<file path="config.mk">
export PLATFORM = ihp-sg13g2
export DESIGN_NAME = local_ni
export DESIGN_NICKNAME = d
export VERILOG_FILES = /design/src/rtl/local_ni.sv
export SDC_FILE = /design/constraint.sdc
export NUM_CORES = 1
export LEC_CHECK = 0
export BUFFER_PORTS_ARGS = -buffer_cell sg13g2_buf_4
export CORE_ASPECT_RATIO = 1.1
export CORE_UTILIZATION = 32
export DETAILED_ROUTE_END_ITERATION = 10
export PLACE_DENSITY = 0.49
export SETUP_SLACK_MARGIN = 0.02
export SYNTH_ARGS = -nofsm -noshare
export SYNTH_HDL_FRONTEND = slang
export SYNTH_SLANG_ARGS = --single-unit
export TNS_END_PERCENT = 100
</file>
<file path="constraint.sdc">
create_clock -name clk -period 8.4 [get_ports clk]
set_input_delay 0.42 -clock clk [delete_from_list [all_inputs] [get_ports clk]]
set_output_delay 0.42 -clock clk [all_outputs]
set_load 0.01 [all_outputs]
</file>
<file path="src/rtl/local_ni.sv">
// local_ni: network interface on a router's local port.
// Injection side drives the router under credit flow control; ejection side
// buffers router flits in a first-word-fall-through FIFO and returns one
// credit pulse per flit consumed by the core.
module local_ni #(
  parameter int unsigned FLIT_W     = 32,
  parameter int unsigned RX_DEPTH   = 4,
  parameter int unsigned TX_CREDITS = 4
) (
  input  logic              clk,
  input  logic              rst,
  input  logic [FLIT_W-1:0] core_tx_data_i,
  input  logic              core_tx_valid_i,
  output logic              core_tx_ready_o,
  output logic [FLIT_W-1:0] local_o,
  output logic              local_valid_o,
  input  logic              tx_credit_i,
  input  logic [FLIT_W-1:0] local_i,
  input  logic              local_valid_i,
  output logic              l_incr_o,
  output logic [FLIT_W-1:0] core_rx_data_o,
  output logic              core_rx_valid_o,
  input  logic              core_rx_ready_i,
  output logic              credit_err_o,
  output logic              ovf_err_o
);

  localparam int unsigned CNT_W = $clog2(TX_CREDITS + 1);
  localparam int unsigned OCC_W = $clog2(RX_DEPTH + 1);
  localparam int unsigned PTR_W = (RX_DEPTH > 1) ? $clog2(RX_DEPTH) : 1;

  logic [CNT_W-1:0]  cnt;
  logic              fire;

  logic [FLIT_W-1:0] mem [RX_DEPTH];
  logic [PTR_W-1:0]  wr_ptr;
  logic [PTR_W-1:0]  rd_ptr;
  logic [OCC_W-1:0]  occ;
  logic              full;
  logic              pop;
  logic              push_ok;

  function automatic logic [PTR_W-1:0] ptr_inc(input logic [PTR_W-1:0] p);
    return (p == PTR_W'(RX_DEPTH - 1)) ? '0 : p + PTR_W'(1);
  endfunction

  // Ready depends only on the registered credit count.
  assign core_tx_ready_o = (cnt != '0);
  assign fire            = core_tx_valid_i & core_tx_ready_o;

  // Credit counter: spend one per fire, regain one per return pulse; saturate and flag a surplus credit.
  always_ff @(posedge clk or posedge rst) begin
    if (rst) begin
      cnt          <= CNT_W'(TX_CREDITS);
      credit_err_o <= 1'b0;
    end else begin
      case ({fire, tx_credit_i})
        2'b10:   cnt <= cnt - CNT_W'(1);
        2'b01: begin
          if (cnt == CNT_W'(TX_CREDITS)) credit_err_o <= 1'b1;
          else                           cnt          <= cnt + CNT_W'(1);
        end
        default: ;
      endcase
    end
  end

  // Registered injection path: one cycle from core to router.
  always_ff @(posedge clk or posedge rst) begin
    if (rst) begin
      local_o       <= '0;
      local_valid_o <= 1'b0;
    end else begin
      local_valid_o <= fire;
      if (fire) local_o <= core_tx_data_i;
    end
  end

  assign full            = (occ == OCC_W'(RX_DEPTH));
  assign core_rx_valid_o = (occ != '0);
  assign core_rx_data_o  = mem[rd_ptr];
  assign pop             = core_rx_valid_o & core_rx_ready_i;
  assign push_ok         = local_valid_i & (~full | pop);

  // Ejection FIFO storage, pointers and occupancy; a push into a full FIFO is dropped unless a pop frees the slot.
  always_ff @(posedge clk or posedge rst) begin
    if (rst) begin
      for (int i = 0; i < int'(RX_DEPTH); i++) mem[i] <= '0;
      wr_ptr    <= '0;
      rd_ptr    <= '0;
      occ       <= '0;
      ovf_err_o <= 1'b0;
    end else begin
      if (push_ok) begin
        mem[wr_ptr] <= local_i;
        wr_ptr      <= ptr_inc(wr_ptr);
      end
      if (pop) rd_ptr <= ptr_inc(rd_ptr);
      case ({push_ok, pop})
        2'b10:   occ <= occ + OCC_W'(1);
        2'b01:   occ <= occ - OCC_W'(1);
        default: ;
      endcase
      if (local_valid_i & full & ~pop) ovf_err_o <= 1'b1;
    end
  end

  // One credit pulse back to the router per flit the core consumes.
  always_ff @(posedge clk or posedge rst) begin
    if (rst) l_incr_o <= 1'b0;
    else     l_incr_o <= pop;
  end

endmodule

</file>
==> results of run 1 <==
## cell usage after synthesis, drive strengths merged, types with 5 or more instances
cell / number / area share
inv: 5 / 0.0019
o21ai: 7 / 0.0045
nand3: 5 / 0.0032
nor2: 6 / 0.0031
dfrbpq: 174 / 0.60
a21oi: 6 / 0.0042
nor2b: 8 / 0.0051
buf: 36 / 0.063
mux2: 160 / 0.20
nand2: 8 / 0.0043
mux4: 32 / 0.086
## metrics by stage
stage	utilization	cells
final	0.394	698
after global routing	0.394	698
after CTS	0.394	698
after detailed placement	0.358	635
after global placement	0.358	635
after floorplan	-	472
## final cells by class
class                      count  area, um2
timing repair buffer         199       2450
clock inverter                14       76.2
sequential                   174       8520
fill                        2590      26600
inverter                       5       27.2
multi-input combinational    257       4760
clock buffer                  49       1500
## worst min-delay path by stage
stage                              end  slack [ns]
4_1_cts             mem[6]$_DFFE_PP0P_        0.21
2_1_floorplan    wr_ptr[0]$_DFFE_PP0P_        0.27
3_5_place_dp     ovf_err_o$_DFFE_PP0P_        0.29
5_1_grt         local_o[9]$_DFFE_PP0P_        0.20
3_3_place_gp     ovf_err_o$_DFFE_PP0P_        0.29
6_report       local_o[17]$_DFFE_PP0P_        0.24
## state kept, by name, summed over array words and instances (netlist names), 2 cells and up
signal   cells
wr_ptr       2
mem        128
rd_ptr       2
local_o     32
cnt          3
occ          3
## metal layers
layer   GRT usage  part of all wire  wire length, um  vias to the layer above
Metal1          -                 -                -                     2337
Metal2      0.139              0.54            14100                     2118
Metal3     0.0962              0.45            11600                       36
Metal4          0            0.0077              199                        0
Metal5          0                 0                0                        -
## critical path: cells and delay by family (launching register included)
kind,cells,cell delay [ns]
buffers and inverters,4,1.16
muxes,1,0.34
DFF,1,0.28
## power groups by stage
stage	Combinational, uW	Clock [uW]	Sequential (uW)
2_1_floorplan	747	0	1810
3_5_place_dp	1100	0	1850
3_3_place_gp	1100	0	1840
6_report	1080	838	1840
4_1_cts	1110	852	1840
5_1_grt	1170	890	1870
## logic make-up (layout without fill, tap and decap cells)
| group | Yosys count | count (layout) | synth area share |
|---|---|---|---|
| compound gates | 15 | 15 | 0.0105 |
| mux | 192 | 192 | 0.290 |
| flops | 174 | 174 | 0.600 |
| xor+xnor | 6 | 6 | 0.00613 |
| buf+inv | 41 | 267 | 0.0648 |
| simple gates | 44 | 44 | 0.0285 |
==> results.cfg, run 1 <==
[final_layout]
nets = 756
diodes = 0
final_cell_mix = dfrbpq_1 (174), mux2_1 (160), buf_4 (139)
final_common_cell = dfrbpq_1
layout-drive-gt1-share = 0.275
area_growth_pct = 22.1
postLayoutCellArea_mm2 = 0.0173

[clock_network]
clock-root-buffer = buf_8
ctsHoldBuffers = 0
clkSlewWorstSetupHoldPaths_ns = 0.03
cts_tree = built
cts_buffer_depth = 3
ctsResizeCount = 0
cts_max_level = 5
cts_setup_buffers = 0
clock_sinks = 174
clk_latency_ns = 0.37
numCtsBuffers = 49

[hold_path]
min_from = core_tx_data_i[17]
hold_class = in -> reg
hold_depth = 2

[global_route]
grt_antenna_before_repair = 0
grt_pass1_vias = 5221
grt_pass1_wl_mm = 39.4
grt_overflow_total = 0
grt_max_degree = 17
track_usage = 0.0578

[floorplanning]
nWellTaps = 0
start_util = 0.323
std_cell_rows = 58
core_mm2 = 0.0440
chipWidth_um = 236
die_h_um = 256
die_area_mm2 = 0.0604
io_pins = 140

[placement]
place.gp.congestion = 0.531
place_area_mm2 = 0.0158
placement.io_buffers = 139
hpwl_mm = 19.3
place_ws_ns = 6.21

[detailed_routing]
initialDrtViolationCount = 164
drt-pass1-iter-count = 4
drc = 0
wirelength_mm = 25.9
ant_nets = 0
avgRoutedWirePerCell_um = 37.1
num_vias = 4491
via_per_inst = 6.43

[sta]
slew_violations = 0
fmax_mhz = 388
min_period_ns = 2.57
hold_viol_final = 0
setup_viol = 0
drv_fanout = 1
relSlewSlack = 0.815
final.setup_skew_ns = 0.00401
tightest_slew_ns = 0.464
hold_slack_ns = 0.243
fin_ws_ns = 5.83
period_share = 0.306
setup_tns_ns = 0
rsz0062_at_grt = false

[logic_synthesis]
synth_cells = 472
yosys_most_used_dff = dfrbpq_1
avgSynthCellArea_um2 = 30.1
syn-num-nets = 542
seq_area_frac_synth = 0.600
synth.ff_latch_count = 174
yosys_warnings = 1
netlist_area_mm2 = 0.0142
synth_cell_type_count = 32

[power_and_ir_drop]
pwr-share-comb = 0.288
pwr-share-seq = 0.489
p_clk_frac = 0.223
powerDensity_mw_per_mm2 = 217
p_leak_uw = 1.81
irDropWorstVdd_v = 0.00208
internal_power_uw = 2950
power.total_uw = 3760
swShare = 0.213
power_switching_uw = 802

[setup_path]
rr_endpoint = mem[69]$_DFFE_PP0P_
max_stage_delay_ns = 0.42
reg2reg_from = occ[0]$_DFFE_PP0P_
worstSetupPathType = reg -> out
end_kind = output port
rrSetupSlack_ns = 6.64
worst_path_max_delay_cell = buf_1
startpoint_type = flop
critPathLaunch = rd_ptr[0]$_DFFE_PP0P_
r2r_cells = 6
crit_required_ns = 7.98
endpoint = core_rx_data_o[5]
cp.arrival_ns = 2.15
cpMostUsedCell = buf_1
cp_max_fo = 8
cp_cell_sequence = buf_1 > buf_1 > buf_1 > mux4_1 > buf_4

[flow_run]
drv_cap = 0

[status]
violations = max-fanout violations
status = finished, violations left
Note: power is estimated with default switching activity, not from simulation.
==> run 2: changes to the inputs <==
--- a/config.mk
+++ b/config.mk
@@ -9,7 +9,7 @@
 export CORE_ASPECT_RATIO = 1.1
 export CORE_UTILIZATION = 32
 export DETAILED_ROUTE_END_ITERATION = 10
-export PLACE_DENSITY = 0.49
+export PLACE_DENSITY = 0.51
 export SETUP_SLACK_MARGIN = 0.02
 export SYNTH_ARGS = -nofsm -noshare
 export SYNTH_HDL_FRONTEND = slang
==> constraint.sdc (replaced) <==
create_clock -name clk -period 2.3 [get_ports clk]
set_input_delay 0.115 -clock clk [delete_from_list [all_inputs] [get_ports clk]]
set_output_delay 0.115 -clock clk [all_outputs]
set_load 0.01 [all_outputs]
==> run 2 against run 1 <==
Effect of this change: the run still ends with max-fanout violations unresolved; clock skew up 0.010 ns; register-to-register slack worse by 5.9 ns; sequential share of layout area down 3.1 points; first-iteration DRC count down 23%.
==> results.cfg, run 2 (same netlist as run 1, synthesis figures left out) <==
[final_layout]
seq_area_mm2 = 0.00852
final_common_cell = dfrbpq_1
fillers = 2507
final_cell_mix = dfrbpq_1 (174), mux2_1 (160), buf_4 (139)
top_regs = mem (128), local_o (32)
multi_input_area_mm2 = 0.00476
diodes = 0
area_growth_pct = 30.2
fin_util = 0.421
nets = 829
largest_register_ffs = 128
top_register = mem
layout-drive-gt1-share = 0.256

[power_and_ir_drop]
pwr-share-comb = 0.293
pwr-share-seq = 0.486
irDropWorstVdd_v = 0.0262
power_switching_uw = 3000
swShare = 0.216
powerDensity_mw_per_mm2 = 749
p_clk_frac = 0.222
internal_power_uw = 10900
p_leak_uw = 1.77

[clock_network]
clkSlewWorstSetupHoldPaths_ns = 0.03
clock_sinks = 174
cts_max_level = 5
clock-root-buffer = buf_8
numCtsBuffers = 49
ctsHoldBuffers = 67
cts_tree = built
cts_buffer_depth = 3
cts_setup_buffers = 0
ctsResizeCount = 0
clk_latency_ns = 0.38

[status]
violations = max-fanout violations
status = finished, violations left

[floorplanning]
core_mm2 = 0.0440
die_area_mm2 = 0.0604
io_pins = 140
die_h_um = 256
start_util = 0.323
std_cell_rows = 58
nWellTaps = 0
chipWidth_um = 236

[sta]
period_share = 0.744
drv_fanout = 1
fmax_mhz = 585
setup_tns_ns = 0
min_period_ns = 1.71
final.setup_skew_ns = 0.0140
rsz0062_at_grt = false
tightest_slew_ns = 0.410
setup_viol = 0
slew_violations = 0
fin_ws_ns = 0.590
relSlewSlack = 0.837
hold_viol_final = 0

[detailed_routing]
wirelength_mm = 27.3
drc = 0
wl_metal2_mm = 15.4
via_per_inst = 6.17
initialDrtViolationCount = 126
drt-pass1-iter-count = 4
ant_nets = 0
avgRoutedWirePerCell_um = 35.4
metal3_length_mm = 11.8
metal4_length_um = 127
highest_layer = Metal4
num_vias = 4756

[setup_path]
startpoint_type = flop
worstSetupPathType = reg -> out
crit_required_ns = 2.18
cp.arrival_ns = 1.60
critPathLaunch = rd_ptr[0]$_DFFE_PP0P_
end_kind = output port
cp_max_fo = 7
rrSetupSlack_ns = 0.77
reg2reg_from = occ[0]$_DFFE_PP0P_

[hold_path]
hold_class = in -> async

[placement]
place.gp.congestion = 0.528
hpwl_mm = 20.0
place_ws_ns = 0.755
placement.io_buffers = 139

[flow_run]
drv_cap = 0

[global_route]
track_usage = 0.0608
grt_pass1_vias = 5561
grt_pass1_wl_mm = 41.7
grt_antenna_before_repair = 0
grt_overflow_total = 0
grt_max_degree = 17
run 2: cell count changes in the layout (fill, tap and decap cells not counted):
cell / before / now
buf_1: 60 / 61
buf_2: 0 / 4
dlygate4sd3_1: 0 / 68
inv_1: 19 / 18
inv_2: 0 / 1
run 2: final cells by class:
type | instances | share of cell area
flip-flops and latches | 174 | 0.461
multi-input cells | 257 | 0.257
repair buffers | 272 | 0.195
clock buffers | 49 | 0.0813
clock inverters | 14 | 0.00412
inverters | 5 | 0.00157
run 2: worst paths after layout:
path                                            to  cells after the start
setup / recovery                core_rx_data_o[21]                      4
hold / removal             local_o[29]$_DFFE_PP0P_                      3
setup reg to reg               mem[81]$_DFFE_PP0P_                      5
hold reg to reg              wr_ptr[0]$_DFFE_PP0P_                      1
max in group asynchronous   local_o[0]$_DFFE_PP0P_                      5
min in group clk             wr_ptr[0]$_DFFE_PP0P_                      1
run 2: power by group through the flow:
stage | clock [uW] | sequential [uW] | combinational [uW]
after floorplan | 0 | 6600 | 2730
after global placement | 0 | 6720 | 4030
after detailed placement | 0 | 6770 | 4050
after CTS | 3130 | 6750 | 4160
after global routing | 3270 | 6860 | 4370
final | 3070 | 6730 | 4050
run 2: critical path, cell delays in order (launching register included):
cell	delay (ns)
dfrbpq_1	0.31
buf_1	0.32
buf_1	0.23
mux4_1	0.28
buf_4	0.09
run 2: stage by stage:
step	total power (uW)	cell area [um2]	instances	hold WS [ns]
6_report	13900	18500	771	0.165
5_1_grt	14500	18500	771	0.148
4_1_cts	14000	18500	770	0.00618
3_5_place_dp	10800	15800	640	0.277
3_3_place_gp	10700	15800	640	0.284
2_1_floorplan	9320	14200	472	0.244
run 2: routing by layer:
metal,vias up,GRT usage
Metal3,20,0.0982
Metal2,2248,0.150
Metal5,-,0
Metal4,0,0
Metal1,2488,-
==> run 3: changes to the inputs <==
==> constraint.sdc (replaced) <==
create_clock -name clk -period 1.4 [get_ports clk]
set_input_delay 0.07 -clock clk [delete_from_list [all_inputs] [get_ports clk]]
set_output_delay 0.07 -clock clk [all_outputs]
set_load 0.01 [all_outputs]
==> run 3 against run 2 <==
Effect of this change: the run still ends with max-fanout violations unresolved; largest power group unchanged; critical path type is now in -> reg; final cell count increased by 1.8%; critical endpoint is now cnt[0]$_DFFE_PP0P_; count of clock-buffer cells in the layout unchanged; clock power increased by 64%; combinational power increased by 68%; first-iteration DRC count decreased by 1.6%; worst setup slack got worse by 0.53 ns; utilization increased by 0.62 points.
==> results.cfg, run 3 (same netlist as run 1, synthesis figures left out) <==
[global_route]
grt_pass1_wl_mm = 41.6
grt_antenna_before_repair = 0
grt_max_degree = 17
track_usage = 0.0605
grt_pass1_vias = 5556
grt_overflow_total = 0

[clock_network]
clkSlewWorstSetupHoldPaths_ns = 0.03
cts_tree = built
clock_sinks = 174
cts_max_level = 5
cts_setup_buffers = 0
clk_latency_ns = 0.37
clock-root-buffer = buf_8
cts_buffer_depth = 3
numCtsBuffers = 49

[final_layout]
area_growth_pct = 32.2
final_cell_mix = dfrbpq_1 (172), mux2_1 (160), buf_4 (141)
top_register = mem
largest_register_ffs = 128
fin_util = 0.427
top_regs = mem (128), local_o (32)
layout-drive-gt1-share = 0.284
diodes = 0
final_common_cell = dfrbpq_1
nets = 843

[power_and_ir_drop]
pwr-share-comb = 0.297
p_leak_uw = 1.76
irDropWorstVdd_v = 0.0145
power_switching_uw = 4920
powerDensity_mw_per_mm2 = 1220
p_clk_frac = 0.220
swShare = 0.215
pwr-share-seq = 0.483
internal_power_uw = 18000

[detailed_routing]
wirelength_mm = 27.3
initialDrtViolationCount = 124
avgRoutedWirePerCell_um = 34.8
drc = 0
ant_nets = 0
drt-pass1-iter-count = 4
via_per_inst = 6.06
num_vias = 4754

[floorplanning]
die_h_um = 256
chipWidth_um = 236
die_area_mm2 = 0.0604
start_util = 0.323
std_cell_rows = 58
io_pins = 140
core_mm2 = 0.0440
nWellTaps = 0

[sta]
relSlewSlack = 0.907
tightest_slew_ns = 0.232
setup_viol = 0
hold_viol_final = 0
final.setup_skew_ns = 0.00617
period_share = 0.958
setup_tns_ns = 0
fmax_mhz = 745
min_period_ns = 1.34
drv_fanout = 1
rsz0062_at_grt = true
fin_ws_ns = 0.0584
slew_violations = 0

[status]
violations = max-fanout violations
status = finished, violations left

[setup_path]
path_buf_inv = 4
rr_endpoint = cnt[0]$_DFFE_PP0P_
startpoint_type = primary input
cpLargestDelayFamily = buffers and inverters
max_stage_delay_ns = 0.38
cp.arrival_ns = 1.59
r2r_cells = 5
crit_required_ns = 1.65
worst_path_max_delay_cell = dlygate4sd3_1
worstSetupPathType = in -> reg
critPathLaunch = tx_credit_i
rrSetupSlack_ns = 0.07
cpMostUsedCell = dlygate4sd3_1
cp_cell_sequence = dlygate4sd3_1 > buf_4 > nor2b_1 > a21oi_1 > dlygate4sd3_1 > o21ai_1 > dlygate4sd3_1
worst-path-stages = 7
cp_max_fo = 6
end_kind = flop
endpoint = cnt[0]$_DFFE_PP0P_
reg2reg_from = cnt[1]$_DFFE_PP0P_

[placement]
placement.io_buffers = 139
place_ws_ns = 0.0737
place.gp.congestion = 0.526
hpwl_mm = 20.3

[flow_run]
drv_cap = 0

[hold_path]
hold_class = in -> reg
run 3: cell types whose count changed in the layout (fill, tap and decap cells not counted), sizes merged:
| cell | delta |
|---|---|
| dlygate4sd3 | +4 |
| buf | +10 |
run 3: stage by stage:
stage | hold slack, ns | cell area (um2) | std cells | power (uW)
detailed placement | 0.266 | 16000 | 650 | 17900
finish | 0.273 | 18800 | 785 | 22900
global placement | 0.265 | 16000 | 649 | 17800
floorplan | 0.199 | 14200 | 472 | 15300
global route | 0.237 | 18800 | 785 | 24000
CTS | 0.239 | 18700 | 785 | 23200
run 3: layout make-up:
type	instances	area, um2
Clock buffer	49	1500
Sequential cell	174	8530
Inverter	5	32.7
Clock inverter	14	76.2
Timing Repair Buffer	286	3870
Fill cell	2485	25200
Multi-Input combinational cell	257	4770
run 3: worst min-delay path by stage:
stage                       start                       to  depth (start not counted)
2_1_floorplan          local_i[0]       mem[0]$_DFFE_PP0P_                          1
3_5_place_dp   core_tx_data_i[27]  local_o[27]$_DFFE_PP0P_                          2
4_1_cts        core_tx_data_i[17]  local_o[17]$_DFFE_PP0P_                          3
6_report       core_tx_data_i[27]  local_o[27]$_DFFE_PP0P_                          3
5_1_grt        core_tx_data_i[27]  local_o[27]$_DFFE_PP0P_                          3
3_3_place_gp   core_tx_data_i[14]  local_o[14]$_DFFE_PP0P_                          2
run 3: power groups by stage:
stage | Clock [uW] | Combinational (uW) | Sequential [uW]
finish | 5030 | 6820 | 11100
global route | 5350 | 7320 | 11300
CTS | 5110 | 6970 | 11100
detailed placement | 0 | 6760 | 11100
global placement | 0 | 6710 | 11100
floorplan | 0 | 4480 | 10800
run 3: worst register-to-register path, delay by kind of cell, from the launching register on:
kind / cells / stage delay (ns)
AND/OR/NAND/NOR: 1 / 0.08
buffers and inverters: 2 / 0.75
flip-flops: 1 / 0.24
AO/OA/AOI/OAI: 2 / 0.14
run 3: routing by layer:
metal   part of all wire  global-route usage  up-vias  wire (um)
Metal5          0.000037                   0        -          1
Metal4            0.0018                   0        2         48
Metal3              0.42              0.0944       19      11600
Metal2              0.57               0.153     2215      15700
Metal1                 -                   -     2518          -
run 3: what timing repair did:
item | 4_1_cts | 5_1_grt
pin swaps | 0 | 0
gates resized for setup | 6 | 7
setup endpoints to repair | 21 | 30
hold buffers | 72 | 0
hold endpoints to repair | 168 | 0
